## src/rtl/trans_block_summary.sv

```systemverilog
// Per-block transaction statistics with a summary FIFO toward the ledger side.
// Summary visible the cycle after the closing edge; input never stalls, full FIFO drops summaries.

module sum_fifo #(
  parameter int WIDTH = 8,
  parameter int DEPTH = 4
) (
  input  logic             clk,
  input  logic             rst_n,
  input  logic             wr_vld,
  input  logic [WIDTH-1:0] wr_dat,
  output logic             wr_rdy,
  output logic             rd_vld,
  input  logic             rd_rdy,
  output logic [WIDTH-1:0] rd_dat
);
  localparam int AW = $clog2(DEPTH);

  logic [WIDTH-1:0] mem [DEPTH];
  logic [AW-1:0]    wr_ptr, rd_ptr;
  logic [AW:0]      level;
  logic             do_wr, do_rd;

  assign rd_vld = (level != '0);
  assign do_rd  = rd_vld & rd_rdy;
  // A pop in the same cycle frees the slot, so a full FIFO still takes the write.
  assign wr_rdy = (level != (AW+1)'(DEPTH)) | do_rd;
  assign do_wr  = wr_vld & wr_rdy;
  assign rd_dat = mem[rd_ptr];

  always_ff @(posedge clk or negedge rst_n) begin
    if (!rst_n) begin
      wr_ptr <= '0;
      rd_ptr <= '0;
      level  <= '0;
      for (int i = 0; i < DEPTH; i++) mem[i] <= '0;
    end else begin
      if (do_wr) begin
        mem[wr_ptr] <= wr_dat;
        wr_ptr      <= wr_ptr + 1'b1;
      end
      if (do_rd) rd_ptr <= rd_ptr + 1'b1;
      case ({do_wr, do_rd})
        2'b10:   level <= level + 1'b1;
        2'b01:   level <= level - 1'b1;
        default: ;
      endcase
    end
  end
endmodule

module trans_block_summary #(
  parameter int FIFO_DEPTH = 4,
  parameter int CNT_W      = 16,
  parameter int SUM_W      = 40
) (
  input  logic             clk,
  input  logic             rst_n,
  input  logic [127:0]     data_i,
  input  logic             valid_i,
  input  logic             flush_i,
  output logic             sum_valid_o,
  input  logic             sum_ready_i,
  output logic [15:0]      sum_block_o,
  output logic [CNT_W-1:0] sum_count_o,
  output logic [SUM_W-1:0] sum_total_o,
  output logic [31:0]      sum_hash_o,
  output logic             overflow_o
);
  typedef enum logic {IDLE = 1'b0, OPEN = 1'b1} state_t;

  typedef struct packed {
    logic [15:0]      blk;
    logic [CNT_W-1:0] cnt;
    logic [SUM_W-1:0] tot;
    logic [31:0]      hash;
  } sum_t;

  state_t         state, nxt_state;
  sum_t           cur, head;
  logic [15:0]    blk_cnt;
  logic           flush_pend, flush_any;
  logic           do_open, do_accum, do_close;
  logic           fifo_wr_rdy;
  logic [21:0]    amount;
  logic           start;
  logic [31:0]    fold;
  logic [CNT_W-1:0] cnt_sat;
  logic [SUM_W:0]   tot_wide;
  logic [SUM_W-1:0] tot_sat;

  assign amount    = data_i[31:10];
  assign start     = data_i[9];
  assign fold      = data_i[127:96] ^ data_i[95:64] ^ data_i[63:32] ^ data_i[31:0];
  // A pending flush waits for a cycle without a transaction.
  assign flush_any = (flush_i | flush_pend) & ~valid_i;

  always_ff @(posedge clk or negedge rst_n) begin
    if (!rst_n) state <= IDLE;
    else        state <= nxt_state;
  end

  always_comb begin
    nxt_state = state;
    case (state)
      IDLE:    if (valid_i) nxt_state = OPEN;
      OPEN:    if (flush_any) nxt_state = IDLE;
      default: nxt_state = IDLE;
    endcase
  end

  always_comb begin
    do_open  = 1'b0;
    do_accum = 1'b0;
    do_close = 1'b0;
    case (state)
      IDLE: do_open = valid_i;
      OPEN: begin
        if (valid_i) begin
          do_close = start;
          do_open  = start;
          do_accum = ~start;
        end else begin
          do_close = flush_any;
        end
      end
      default: ;
    endcase
  end

  assign cnt_sat  = (&cur.cnt) ? cur.cnt : cur.cnt + 1'b1;
  assign tot_wide = {1'b0, cur.tot} + (SUM_W+1)'(amount);
  assign tot_sat  = tot_wide[SUM_W] ? {SUM_W{1'b1}} : tot_wide[SUM_W-1:0];

  always_ff @(posedge clk or negedge rst_n) begin
    if (!rst_n) begin
      cur        <= '0;
      blk_cnt    <= '0;
      flush_pend <= 1'b0;
      overflow_o <= 1'b0;
    end else begin
      flush_pend <= valid_i ? (flush_pend | flush_i) : 1'b0;
      if (do_close) blk_cnt <= blk_cnt + 16'd1;
      if (do_close && !fifo_wr_rdy) overflow_o <= 1'b1;
      if (do_open) begin
        // On close-and-reopen the new block takes the id after the one just closed.
        cur.blk  <= do_close ? blk_cnt + 16'd1 : blk_cnt;
        cur.cnt  <= CNT_W'(1);
        cur.tot  <= SUM_W'(amount);
        cur.hash <= fold;
      end else if (do_accum) begin
        cur.cnt  <= cnt_sat;
        cur.tot  <= tot_sat;
        cur.hash <= {cur.hash[30:0], cur.hash[31]} ^ fold;
      end
    end
  end

  sum_fifo #(
    .WIDTH($bits(sum_t)),
    .DEPTH(FIFO_DEPTH)
  ) u_fifo (
    .clk    (clk),
    .rst_n  (rst_n),
    .wr_vld (do_close),
    .wr_dat (cur),
    .wr_rdy (fifo_wr_rdy),
    .rd_vld (sum_valid_o),
    .rd_rdy (sum_ready_i),
    .rd_dat (head)
  );

  assign sum_block_o = head.blk;
  assign sum_count_o = head.cnt;
  assign sum_total_o = head.tot;
  assign sum_hash_o  = head.hash;
endmodule

```

## config.mk

```make
export PLATFORM = ihp-sg13g2
export DESIGN_NAME = trans_block_summary
export DESIGN_NICKNAME = d
export VERILOG_FILES = /design/src/rtl/trans_block_summary.sv
export SDC_FILE = /design/constraint.sdc
export NUM_CORES = 1
export LEC_CHECK = 0
export BUFFER_PORTS_ARGS = -buffer_cell sg13g2_buf_2
export CORE_MARGIN = 25
export CORE_UTILIZATION = 45
export CTS_BUF_LIST = sg13g2_buf_8
export DETAILED_ROUTE_END_ITERATION = 8
export SYNTH_ARGS = -nofsm -noshare
export SYNTH_HDL_FRONTEND = slang
export SYNTH_HIERARCHICAL = 1
export SYNTH_SLANG_ARGS = --single-unit
```

## constraint.sdc

```tcl
create_clock -name clk -period 5.8 [get_ports clk]
set_input_delay 0.58 -clock clk [delete_from_list [all_inputs] [get_ports clk]]
set_output_delay 0.58 -clock clk [all_outputs]
set_load 0.005 [all_outputs]
```

======== After elaboration in Yosys (flattened, before gate mapping) ========
Index checks and enable logic that the tools add are counted.
word-level totals
  flip-flop bits (word level) ............. 546
cells by class
  add/sub/neg operators ................... 7
  order comparisons ....................... 3
  equal/unequal tests ..................... 4
  mux-type cells .......................... 22
  bitwise gates (word level) .............. 14
  reductions and logical operators ........ 8
operators by type and width
  operator               count
  $bwmux 416             1
  $mux 104               3
  $bmux 104 s2           1
  $demux 104 s2          1
  $mux 88                2
  $xor 32x32->32         4
  $add 40x22->41         1
  $mux 40                1
  $add 16x1->16 const B  2
  $mux 16                2
  $reduce_and 16->1      1
  $mux 1                 8
  $ge 3x3->1 const B     2
  $not 2->3              2
  $pmux 3 s2             1
  $add 2x1->2 const B    2
  $pmux 1 s2             2
  $reduce_bool 2->1      2
  $add 3x1->3 const B    1
  $and 1x1->1            3
  $lt 3x1->1 const B     1
  $ne 3x3->1 const B     1
  $not 1->1              3
  $reduce_bool 3->1      1
  8 further kinds        10

======== Depth between registers and ports, before layout ========
Gate-level depths: netlist (run 1).
  word-level depth ........................ 7
  mapped depth ............................ 13
  depth with buffers taken out ............ 10

======== Cells and area by module ========
Netlist (run 1), hierarchy kept.
modules (own cells, without submodules)
  module               times used  cells an instance  area each (µm²)  sequential area each (µm²)
  sum_fifo             1           1,059              34,370.1         20,722.3
  trans_block_summary  1           936                14,939.5         6,025.6

======== Least setup slack after synthesis (run 1) ========
Ideal clock, no wire load.
  path kind ............................... input to register
  start ................................... input data_i[10]
  end ..................................... register cur[68] (netlist bit)
  library setup time ...................... 139 ps
  data arrival time ....................... 2,153 ps
  required time ........................... 5,661 ps
  setup slack ............................. 3,508 ps
  cell stages on the path ................. 13
  cells stage by stage .................... buf_8 > a21o_2 > a221oi_1 > o21ai_1 > a21o_2 > a221oi_1 > buf_4 > o21ai_1 > o21ai_1 > buf_8 > nor2_2 > and4_2 > a221oi_1
between the ends
  cells in the longest elaborated chain, start to end .. 4
ends and longest elaborated chain
  what                RTL line  RTL
  start: declaration  59        input logic [127:0] data_i,
  $add 40x22->41      132       assign tot_wide = {1'b0, cur.tot} + (SUM_W+1)'(amount);
  $mux 40             133       assign tot_sat = tot_wide[SUM_W] ? {SUM_W{1'b1}} : tot_wide[SUM_W-1:0];
  $mux 88             151       end else if (do_accum) begin
  $mux 88             145       if (do_open) begin
  end: declaration    80        sum_t cur, head;
No other way between the ends. The select of a mux whose other input is x is not followed.
A chain may end at the register's enable or synchronous reset.

======== Final worst setup path (run 1) ========
  start ................................... register u_fifo.rd_ptr[0]
  end ..................................... output sum_count_o[10]
between the ends
  cells in the longest elaborated chain, start to end .. 4
ends and longest elaborated chain
  what                                         RTL line  RTL
  start: declaration                           20        logic [AW-1:0] wr_ptr, rd_ptr;
  start signal: assignment                     42        if (do_rd) rd_ptr <= rd_ptr + 1'b1;
  $not 2->3 (implied by the code)              29        assign rd_dat = mem[rd_ptr];
  $bmux 104 s2                                 29
  $mux 104 (implied by the code) (2 in a row)  29
  end: declaration                             65        output logic [CNT_W-1:0] sum_count_o,
No other way between the ends. The select of a mux whose other input is x is not followed.

==> results of run 1 <==
-- cell families after synthesis --
family	after synthesis	synth area share, %
compound gates	179	3.65
xor+xnor	167	4.92
buf+inv	186	5.27
flops	546	54.2
mux	597	26.2
simple gates	320	5.74
-- worst max-delay path: stages, from the launching register on --
cell and delay (ps):
dfrbpq_1 260, buf_1 390, buf_1 410, buf_1 430
mux4_1 370, buf_2 100
-- Yosys cell counts (3+ instances only) --
master,n,area [sq um]
a21o_1,9,114
a21oi_1,65,590
a221oi_1,21,305
a22oi_1,8,86.8
and2_1,22,200
and3_1,9,114
and4_1,9,131
buf_1,63,457
buf_16,21,953
buf_2,25,227
buf_4,30,435
buf_8,15,354
dfrbpq_1,546,26700
inv_1,32,174
mux2_1,493,8940
mux4_1,104,3960
nand2_1,95,689
nand2b_1,5,45.4
nand3_1,26,236
nand3b_1,13,165
nand4_1,12,131
nor2_1,61,443
nor2_2,4,43.5
nor2b_1,8,72.6
nor3_1,27,245
o21ai_1,73,662
or2_1,18,163
or3_1,3,38.1
xnor2_1,119,1730
xor2_1,48,697
-- layer usage --
| metal | GRT usage [%] | vias to the layer above | part of all wire (%) |
|---|---|---|---|
| Metal1 | - | 8578 | - |
| Metal2 | 19.9 | 8029 | 52 |
| Metal3 | 14.2 | 175 | 47 |
| Metal4 | 0.134 | 0 | 1.2 |
| Metal5 | 0 | - | 0 |
-- worst min path at each step --
stage | depth (start not counted) | slack (ps) | end
2_1_floorplan | 2 | 270 | overflow_o$_DFFE_PN0P_
5_1_grt | 1 | 300 | blk_cnt[15]$_DFF_PN0_
6_report | 1 | 300 | blk_cnt[15]$_DFF_PN0_
3_5_place_dp | 1 | 280 | blk_cnt[15]$_DFF_PN0_
3_3_place_gp | 1 | 280 | blk_cnt[15]$_DFF_PN0_
4_1_cts | 1 | 300 | blk_cnt[15]$_DFF_PN0_
-- through the flow --
stage | util (%) | area, sq um
floorplan | - | 49300
global placement | 46.9 | 50900
detailed placement | 46.9 | 50900
CTS | 49.0 | 53200
global route | 49.0 | 53200
finish | 49.0 | 53200
-- final cells by class --
type	count	area [sq um]
fillers	5794	55400
multi-input cells	1263	20000
repair buffers	495	4020
clock buffers	97	2290
clock inverters	5	29.0
flip-flops and latches	546	26700
inverters	32	174
-- power by group --
group	internal [mW]	switching, mW	total, mW
Clock	1.23	0.966	2.20
Sequential	6.63	0.513	7.14
Combinational	2.10	1.36	3.46
-- state kept, by name, indices dropped and copies added, names as in the netlist --
name           cells
blk_cnt           16
overflow_o         1
u_fifo/rd_ptr      2
u_fifo/level       3
cur              104
u_fifo/wr_ptr      2
state              1
flush_pend         1
u_fifo/mem       416
==> results.py, run 1 <==
metrics = {
    "yosys": {
        "synth_cells": 1995,
        "synth_seq_cells": 546,
        "syn-num-nets": 2128,
        "yosysUniqueCellTypes": 38,
        "synth_flop_cell": "dfrbpq_1",
        "synth_area_sq_um": 49300,
        "ys_seq_area_share_pct": 54.2,
        "synth_area_per_cell_sq_um": 24.7,
        "ys.warnings.count": 4,
    },
    "layout": {
        "fin_nets": 2557,
        "syn_to_final_growth_pct": 7.94,
        "layout_common_cells": "dfrbpq_1 (546), mux2_1 (493), buf_1 (257), buf_2 (238), xnor2_1 (119)",
        "final_common_cell": "dfrbpq_1",
        "drive_above_1_share_pct": 14.3,
        "diodes": 0,
        "instances_no_fill": 2438,
    },
    "global_routing": {
        "grtUsageTotal_pct": 8.43,
        "grt_start_max_net_pins": 17,
        "grt_pass1_wl_mm": 142,
        "grt-ovfl-total": 0,
        "antenna_found_initial": 0,
        "grt_pass1_vias": 18500,
    },
    "floorplanning": {
        "io_pins": 239,
        "initial_core_util_pct": 45.4,
        "rows": 87,
        "dieArea_sq_um": 145000,
        "nWellTaps": 0,
        "die-height_um": 381,
        "die_w_um": 381,
        "core_sq_um": 109000,
    },
    "sta": {
        "setup_violations": 0,
        "hold_viol": 0,
        "setup_ws_ps": 2900,
        "min_period_over_period_pct": 50.1,
        "fmax_mhz": 344,
        "tightestPinTransition_ps": 537,
        "finalMaxSlewViolations": 0,
        "fin_skew_ps": 11.8,
        "timing.hold.ws_ps": 299,
        "drv_fanout": 1,
        "finalCriticalPeriod_ps": 2900,
        "relSlewSlack_pct": 78.6,
        "finalSetupTns_ps": 0,
        "rsz0062_at_grt": "false",
    },
    "detailed_routing": {
        "ant_nets": 0,
        "via_per_inst": 6.88,
        "drtPass1Iterations": 4,
        "drc": 0,
        "metal4_length_mm": 1.15,
        "route.vias.total": 16800,
        "wl_mm": 94.9,
        "wl_per_cell_um": 38.9,
        "detail_route.iter0.violations": 725,
        "metal2_length_mm": 49.6,
        "dr_wl_metal3_mm": 44.2,
    },
    "clocking": {
        "ctsRootBufferMaster": "buf_8",
        "postCtsSetupBuffers": 0,
        "cts_resized": 0,
        "insertion_delay_ps": 380,
        "htree_levels": 4,
        "cts_tree": "built",
        "clk_path_buf_depth": 3,
        "clkTransAtPathRegs_ps": 30,
        "clkSinkCount": 546,
        "ctsHoldBuffers": 0,
        "numCtsBuffers": 86,
    },
    "worst_setup_path": {
        "arrival_ps": 2320,
        "r2r_slack_ps": 3130,
        "worstSetupPathType": "reg2out",
        "cp.required_ps": 5220,
        "cp-end-kind": "output port",
        "ff2ff_path_depth": 13,
        "endpoint": "sum_count_o[10]",
        "startpoint_type": "flip-flop",
        "crit_start": "u_fifo/rd_ptr[0]$_DFFE_PN0P_",
        "reg2reg_from": "cur[32]$_DFFE_PN0P_",
        "critPathMaxFanout": 8,
        "reg2reg_to": "cur[44]$_DFFE_PN0P_",
    },
    "min_path": {
        "hp-start": "blk_cnt[15]$_DFF_PN0_",
        "hp-class": "reg2reg",
    },
    "placed_design": {
        "io_buffers": 238,
        "pre_cts_ws_ps": 2710,
        "dpl.cell_count": 2336,
        "post-dp-hpwl_mm": 72.2,
        "gp_congestion": 0.517,
    },
    "power": {
        "p_leak_nw": 3830,
        "p_total_mw": 12.8,
        "power.density_nw_per_um2": 240,
        "ir_drop_uv": 6980,
    },
    "flow_run": {
        "max-cap-violations": 0,
    },
    "status": {
        "violations": "fanout limit",
        "status": "finished, violations left",
    },
}
Note: power is estimated with default switching activity, not from simulation.
==> run 2, diff against run 1 <==
==> constraint.sdc (replaced) <==
create_clock -name clk -period 2.9 [get_ports clk]
set_input_delay 0.29 -clock clk [delete_from_list [all_inputs] [get_ports clk]]
set_output_delay 0.29 -clock clk [all_outputs]
set_load 0.005 [all_outputs]
==> run 2 against run 1 <==
The flow still finishes with violations (fanout limit). Cell area is 0.43% higher. Core utilization is 0.21 points higher. First-iteration DRC count is 30% higher. Non-clock buffer count is 13 higher. Sequential power is 100% higher. Total power is 100% higher. Clock-buffer cell count is 1 higher. Sequential share of layout area is 0.22 points lower. Sequential cell count stayed put. Via count is 0.61% higher. Die area stayed put. Critical path type is now reg2reg. Highest routed layer is now Metal5.
==> results.py, run 2 (same netlist as run 1, synthesis figures left out) <==
metrics = {
    "worst_setup_path": {
        "arrival_ps": 2700,
        "crit_start": "cur[32]$_DFFE_PN0P_",
        "critical-path-top-delay-family": "compound AO/OA/AOI/OAI gates",
        "crit_buf_inv": 1,
        "slowest_delay_ps": 370,
        "cpMaxStageDelayCell": "o21ai_1",
        "reg2reg_to": "cur[61]$_DFFE_PN0P_",
        "reg2reg_from": "cur[32]$_DFFE_PN0P_",
        "r2r_slack_ps": 420,
        "startpoint_type": "flip-flop",
        "critPathMaxFanout": 6,
        "cp-end-kind": "flip-flop",
        "crit_chain": "buf_1, and3_1, a221oi_1, o21ai_1, a21o_2, a221oi_1, o21ai_1, o21ai_1, nor3_1, and2_1, a221oi_1",
        "ff2ff_path_depth": 11,
        "cp.required_ps": 3110,
        "worstSetupPathType": "reg2reg",
    },
    "global_routing": {
        "grt-ovfl-total": 0,
        "use_metal4_pct": 0.00291,
        "top_usage_layer": "Metal2",
        "grt_pass1_vias": 18700,
        "grt_use_metal2_pct": 20.3,
        "grtUsageTotal_pct": 8.49,
        "grt_pass1_wl_mm": 143,
        "grt_start_max_net_pins": 17,
        "grtUsagemetal3_pct": 14.2,
        "antenna_found_initial": 0,
    },
    "floorplanning": {
        "initial_core_util_pct": 45.4,
        "die-height_um": 381,
        "rows": 87,
        "core_sq_um": 109000,
        "dieArea_sq_um": 145000,
        "nWellTaps": 0,
        "io_pins": 239,
        "die_w_um": 381,
    },
    "clocking": {
        "clkSinkCount": 546,
        "cts_tree": "built",
        "ctsRootBufferMaster": "buf_8",
        "postCtsSetupBuffers": 0,
        "htree_levels": 4,
        "cts_resized": 0,
        "clkTransAtPathRegs_ps": 30,
        "ctsHoldBuffers": 0,
        "numCtsBuffers": 86,
        "clk_path_buf_depth": 3,
        "insertion_delay_ps": 390,
    },
    "placed_design": {
        "io_buffers": 238,
        "post-dp-hpwl_mm": 72.5,
        "gp_congestion": 0.522,
        "dpl.cell_count": 2349,
    },
    "layout": {
        "final_common_cell": "dfrbpq_1",
        "fillers": 5864,
        "fin_nets": 2570,
        "instances_no_fill": 2450,
        "regArea_sq_um": 26700,
        "layout_common_cells": "dfrbpq_1 (546), mux2_1 (493), buf_2 (263), buf_1 (239), xnor2_1 (119)",
        "reg_top3": "u_fifo/mem (416), cur (104), blk_cnt (16)",
        "multi_input_area_sq_um": 20000,
        "drive_above_1_share_pct": 15.5,
        "diodes": 0,
        "largest_reg_flops": 416,
        "syn_to_final_growth_pct": 8.41,
        "regMostFlops": "u_fifo/mem",
    },
    "min_path": {
        "hp-class": "in2reg",
        "min_to": "u_fifo/rd_ptr[0]$_DFFE_PN0P_",
        "hold_path_depth": 3,
        "hp-start": "sum_ready_i",
    },
    "sta": {
        "timing.hold.ws_ps": 124,
        "fmax_mhz": 403,
        "finalSetupTns_ps": 0,
        "rsz0062_at_grt": "false",
        "relSlewSlack_pct": 82.0,
        "hold_viol": 0,
        "setup_violations": 0,
        "tightestPinTransition_ps": 452,
        "min_period_over_period_pct": 85.6,
        "finalMaxSlewViolations": 0,
        "finalCriticalPeriod_ps": 2480,
        "fin_skew_ps": 14.1,
        "drv_fanout": 1,
    },
    "power": {
        "p_leak_nw": 3800,
        "ir_drop_uv": 12500,
        "p_total_mw": 25.7,
        "power.density_nw_per_um2": 480,
    },
    "flow_run": {
        "max-cap-violations": 0,
    },
    "status": {
        "status": "finished, violations left",
        "violations": "fanout limit",
    },
    "detailed_routing": {
        "wl_per_cell_um": 38.9,
        "via_per_inst": 6.89,
        "detail_route.iter0.violations": 943,
        "route.vias.total": 16900,
        "drc": 0,
        "drtPass1Iterations": 5,
        "wl_mm": 95.4,
        "ant_nets": 0,
    },
}
## run 2: worst min-delay path: cells and delay by family
family / cells / cell delay [ps]
buf+inv: 1 / 80
xor+xnor: 1 / 50
simple gates: 1 / 50
## run 2: worst max path at each step
stage	endpoint	slack, ps	cells after the start
final	cur[61]$_DFFE_PN0P_	420	11
after global routing	cur[61]$_DFFE_PN0P_	190	11
after CTS	cur[61]$_DFFE_PN0P_	430	11
after detailed placement	cur[68]$_DFFE_PN0P_	270	11
after global placement	cur[68]$_DFFE_PN0P_	310	11
after floorplan	cur[68]$_DFFE_PN0P_	900	13
## run 2: stage by stage
stage	util, %	setup WS [ps]	instance area (sq um)
5_1_grt	49.2	192	53500
3_5_place_dp	47.1	270	51100
3_3_place_gp	47.1	314	51100
6_report	49.2	417	53500
4_1_cts	49.2	430	53500
2_1_floorplan	-	898	49300
## run 2: area by class of cell
class | count | share of cell area (%)
clock buffers | 98 | 4.32
repair buffers | 508 | 7.94
flip-flops and latches | 546 | 50.0
multi-input cells | 1263 | 37.3
inverters | 32 | 0.326
clock inverters | 3 | 0.0305
## run 2: per-layer routing
metal	share of wire (%)	up-vias	routed length, um
Metal5	0.023	-	22
Metal4	1.1	3	1030
Metal3	46	190	44300
Metal2	52	8086	50000
Metal1	-	8606	-
## run 2: where the power goes
group          total [mW]  internal, mW  switching (mW)
registers            14.3          13.3            1.01
clock network        4.41          2.48            1.92
logic                6.99          4.23            2.76
total                25.7          20.0            5.69
==> run 3, diff against run 2 <==
--- a/config.mk
+++ b/config.mk
@@ -5,11 +5,12 @@
 export SDC_FILE = /design/constraint.sdc
 export NUM_CORES = 1
 export LEC_CHECK = 0
-export BUFFER_PORTS_ARGS = -buffer_cell sg13g2_buf_2
+export ABC_AREA = 0
 export CORE_MARGIN = 25
 export CORE_UTILIZATION = 45
-export CTS_BUF_LIST = sg13g2_buf_8
+export CTS_BUF_LIST = sg13g2_buf_4 sg13g2_buf_8
 export DETAILED_ROUTE_END_ITERATION = 8
+export DONT_BUFFER_PORTS = 1
 export SYNTH_ARGS = -nofsm -noshare
 export SYNTH_HDL_FRONTEND = slang
 export SYNTH_HIERARCHICAL = 1
==> run 3 against run 2 <==
The flow still finishes with violations (fanout limit). Hold slack worse by 110 ps. Final cell count decreased by 11%. Core utilization is 2.0 points lower. Combinational power decreased by 9.6%. Die area is the same. Sequential share of layout area rose by 2.1 points. Largest power group unchanged. Highest routed layer unchanged. First-iteration DRC count shrank 23%.
==> results.py, run 3 (same netlist as run 1, synthesis figures left out) <==
metrics = {
    "worst_setup_path": {
        "slowest_delay_ps": 320,
        "critPathMostFrequentCell": "o21ai_1",
        "worstSetupPathType": "reg2reg",
        "crit_chain": "a21o_2, a221oi_1, o21ai_1, a21o_2, a221oi_1, o21ai_1, o21ai_1, buf_1, buf_1, a21oi_1",
        "r2r_slack_ps": 460,
        "crit_start": "cur[32]$_DFFE_PN0P_",
        "cpMaxStageDelayCell": "a221oi_1",
        "reg2reg_from": "cur[32]$_DFFE_PN0P_",
        "cp-end-kind": "flip-flop",
        "startpoint_type": "flip-flop",
        "critPathMaxFanout": 8,
        "cp.required_ps": 3150,
        "reg2reg_to": "cur[34]$_DFFE_PN0P_",
        "ff2ff_path_depth": 10,
        "arrival_ps": 2700,
    },
    "sta": {
        "rsz0062_at_grt": "false",
        "hold_viol": 0,
        "fin_skew_ps": 11.8,
        "tightestPinTransition_ps": 577,
        "finalMaxSlewViolations": 0,
        "finalSetupTns_ps": 0,
        "drv_fanout": 1,
        "fmax_mhz": 410,
        "setup_violations": 0,
        "min_period_over_period_pct": 84.2,
        "finalCriticalPeriod_ps": 2440,
        "relSlewSlack_pct": 77.0,
    },
    "floorplanning": {
        "die_w_um": 381,
        "dieArea_sq_um": 145000,
        "initial_core_util_pct": 45.4,
        "rows": 87,
        "core_sq_um": 109000,
        "nWellTaps": 0,
        "io_pins": 239,
        "die-height_um": 381,
    },
    "detailed_routing": {
        "detail_route.iter0.violations": 728,
        "drc": 0,
        "via_per_inst": 7.35,
        "drtPass1Iterations": 4,
        "ant_nets": 0,
        "wl_per_cell_um": 42.4,
        "route.vias.total": 16100,
        "wl_mm": 93.0,
    },
    "layout": {
        "largest_reg_flops": 416,
        "fin_nets": 2310,
        "reg_top3": "u_fifo/mem (416), cur (104), blk_cnt (16)",
        "diodes": 0,
        "fin_area_sq_um": 51300,
        "final_common_cell": "dfrbpq_1",
        "regMostFlops": "u_fifo/mem",
        "layout_common_cells": "dfrbpq_1 (546), mux2_1 (493), buf_1 (197), xnor2_1 (119), mux4_1 (104)",
        "drive_above_1_share_pct": 6.80,
        "syn_to_final_growth_pct": 3.98,
        "fin_util_pct": 47.2,
    },
    "clocking": {
        "insertion_delay_ps": 390,
        "htree_levels": 4,
        "numCtsBuffers": 86,
        "clk_path_buf_depth": 3,
        "cts_tree": "built",
        "ctsRootBufferMaster": "buf_8",
        "clkSinkCount": 546,
        "clkTransAtPathRegs_ps": 40,
        "postCtsSetupBuffers": 0,
    },
    "global_routing": {
        "grt_pass1_vias": 17300,
        "grt_pass1_wl_mm": 136,
        "grt_start_max_net_pins": 228,
        "grtUsageTotal_pct": 8.20,
        "grt-ovfl-total": 0,
        "antenna_found_initial": 0,
    },
    "min_path": {
        "hold_path_depth": 1,
        "hp-class": "in2reg",
        "min_to": "cur[59]$_DFFE_PN0P_",
        "hp-start": "valid_i",
    },
    "placed_design": {
        "gp_congestion": 0.512,
        "place_area_sq_um": 48800,
        "post-dp-hpwl_mm": 68.4,
        "io_buffers": 0,
    },
    "power": {
        "pwr-share-comb_pct": 25.3,
        "p_leak_nw": 3930,
        "clkPwrFrac_pct": 17.6,
        "p_int_mw": 19.5,
        "ir_drop_uv": 4450,
        "p_switching_mw": 5.46,
        "sequentialPowerShare_pct": 57.1,
        "p_total_mw": 25.0,
        "power.density_nw_per_um2": 487,
        "sw_frac_of_total_pct": 21.9,
    },
    "flow_run": {
        "max-cap-violations": 0,
    },
    "status": {
        "status": "finished, violations left",
        "violations": "fanout limit",
    },
}
[run 3: cell types whose count changed in the layout (fill, tap and decap cells not counted), sizes merged]
cell         before  now
buf             606  333
dlygate4sd3       0   12
inv              35   37
[run 3: power by group through the flow]
stage	Clock (mW)	Sequential, mW	Combinational, mW
4_1_cts	4.44	14.3	6.46
3_5_place_dp	0	14.4	6.43
2_1_floorplan	0	14.0	5.38
6_report	4.39	14.3	6.32
3_3_place_gp	0	14.3	6.36
5_1_grt	4.70	14.5	6.85
[run 3: worst max path at each step]
stage / slack, ps / to
floorplan: 900 / cur[68]$_DFFE_PN0P_
global placement: 430 / u_fifo/mem[409]$_DFFE_PN0P_
detailed placement: 410 / cur[36]$_DFFE_PN0P_
CTS: 490 / cur[40]$_DFFE_PN0P_
global route: 240 / cur[36]$_DFFE_PN0P_
finish: 460 / cur[34]$_DFFE_PN0P_
[run 3: area by class of cell]
class / count / area, sq um
Fill cell: 5844 / 57300
Clock buffer: 97 / 2290
Multi-Input combinational cell: 1263 / 20000
Sequential cell: 546 / 26700
Timing Repair Buffer: 248 / 2070
Clock inverter: 5 / 29.0
Inverter: 32 / 174
[run 3: repair_timing]
action                                  in CTS  in global routing
hold buffers                                 5                  7
hold endpoints to repair                     5                  7
endpoints found under the setup margin       0                  0
gates resized for setup                      0                  0
[run 3: worst max-delay path: cells and delay by family, from the launching register on]
family	cells	cell delay, ps
AO/OA/AOI/OAI	8	1640
flip-flops	1	200
buffers and inverters	2	470
[run 3: routing by layer]
metal	vias to the layer above	wire length, um	GRT usage, %
Metal3	238	43400	13.9
Metal4	2	1440	0
Metal1	8086	-	-
Metal2	7776	48100	19.5
Metal5	-	3	0
[run 3: stage by stage]
stage               hold WS [ps]  std cells  setup WS, ps
finish                      18.3       2191           458
global placement             281       2076           427
CTS                         3.36       2184           488
global route              0.0892       2191           242
floorplan                    267       1995           898
detailed placement           290       2077           406
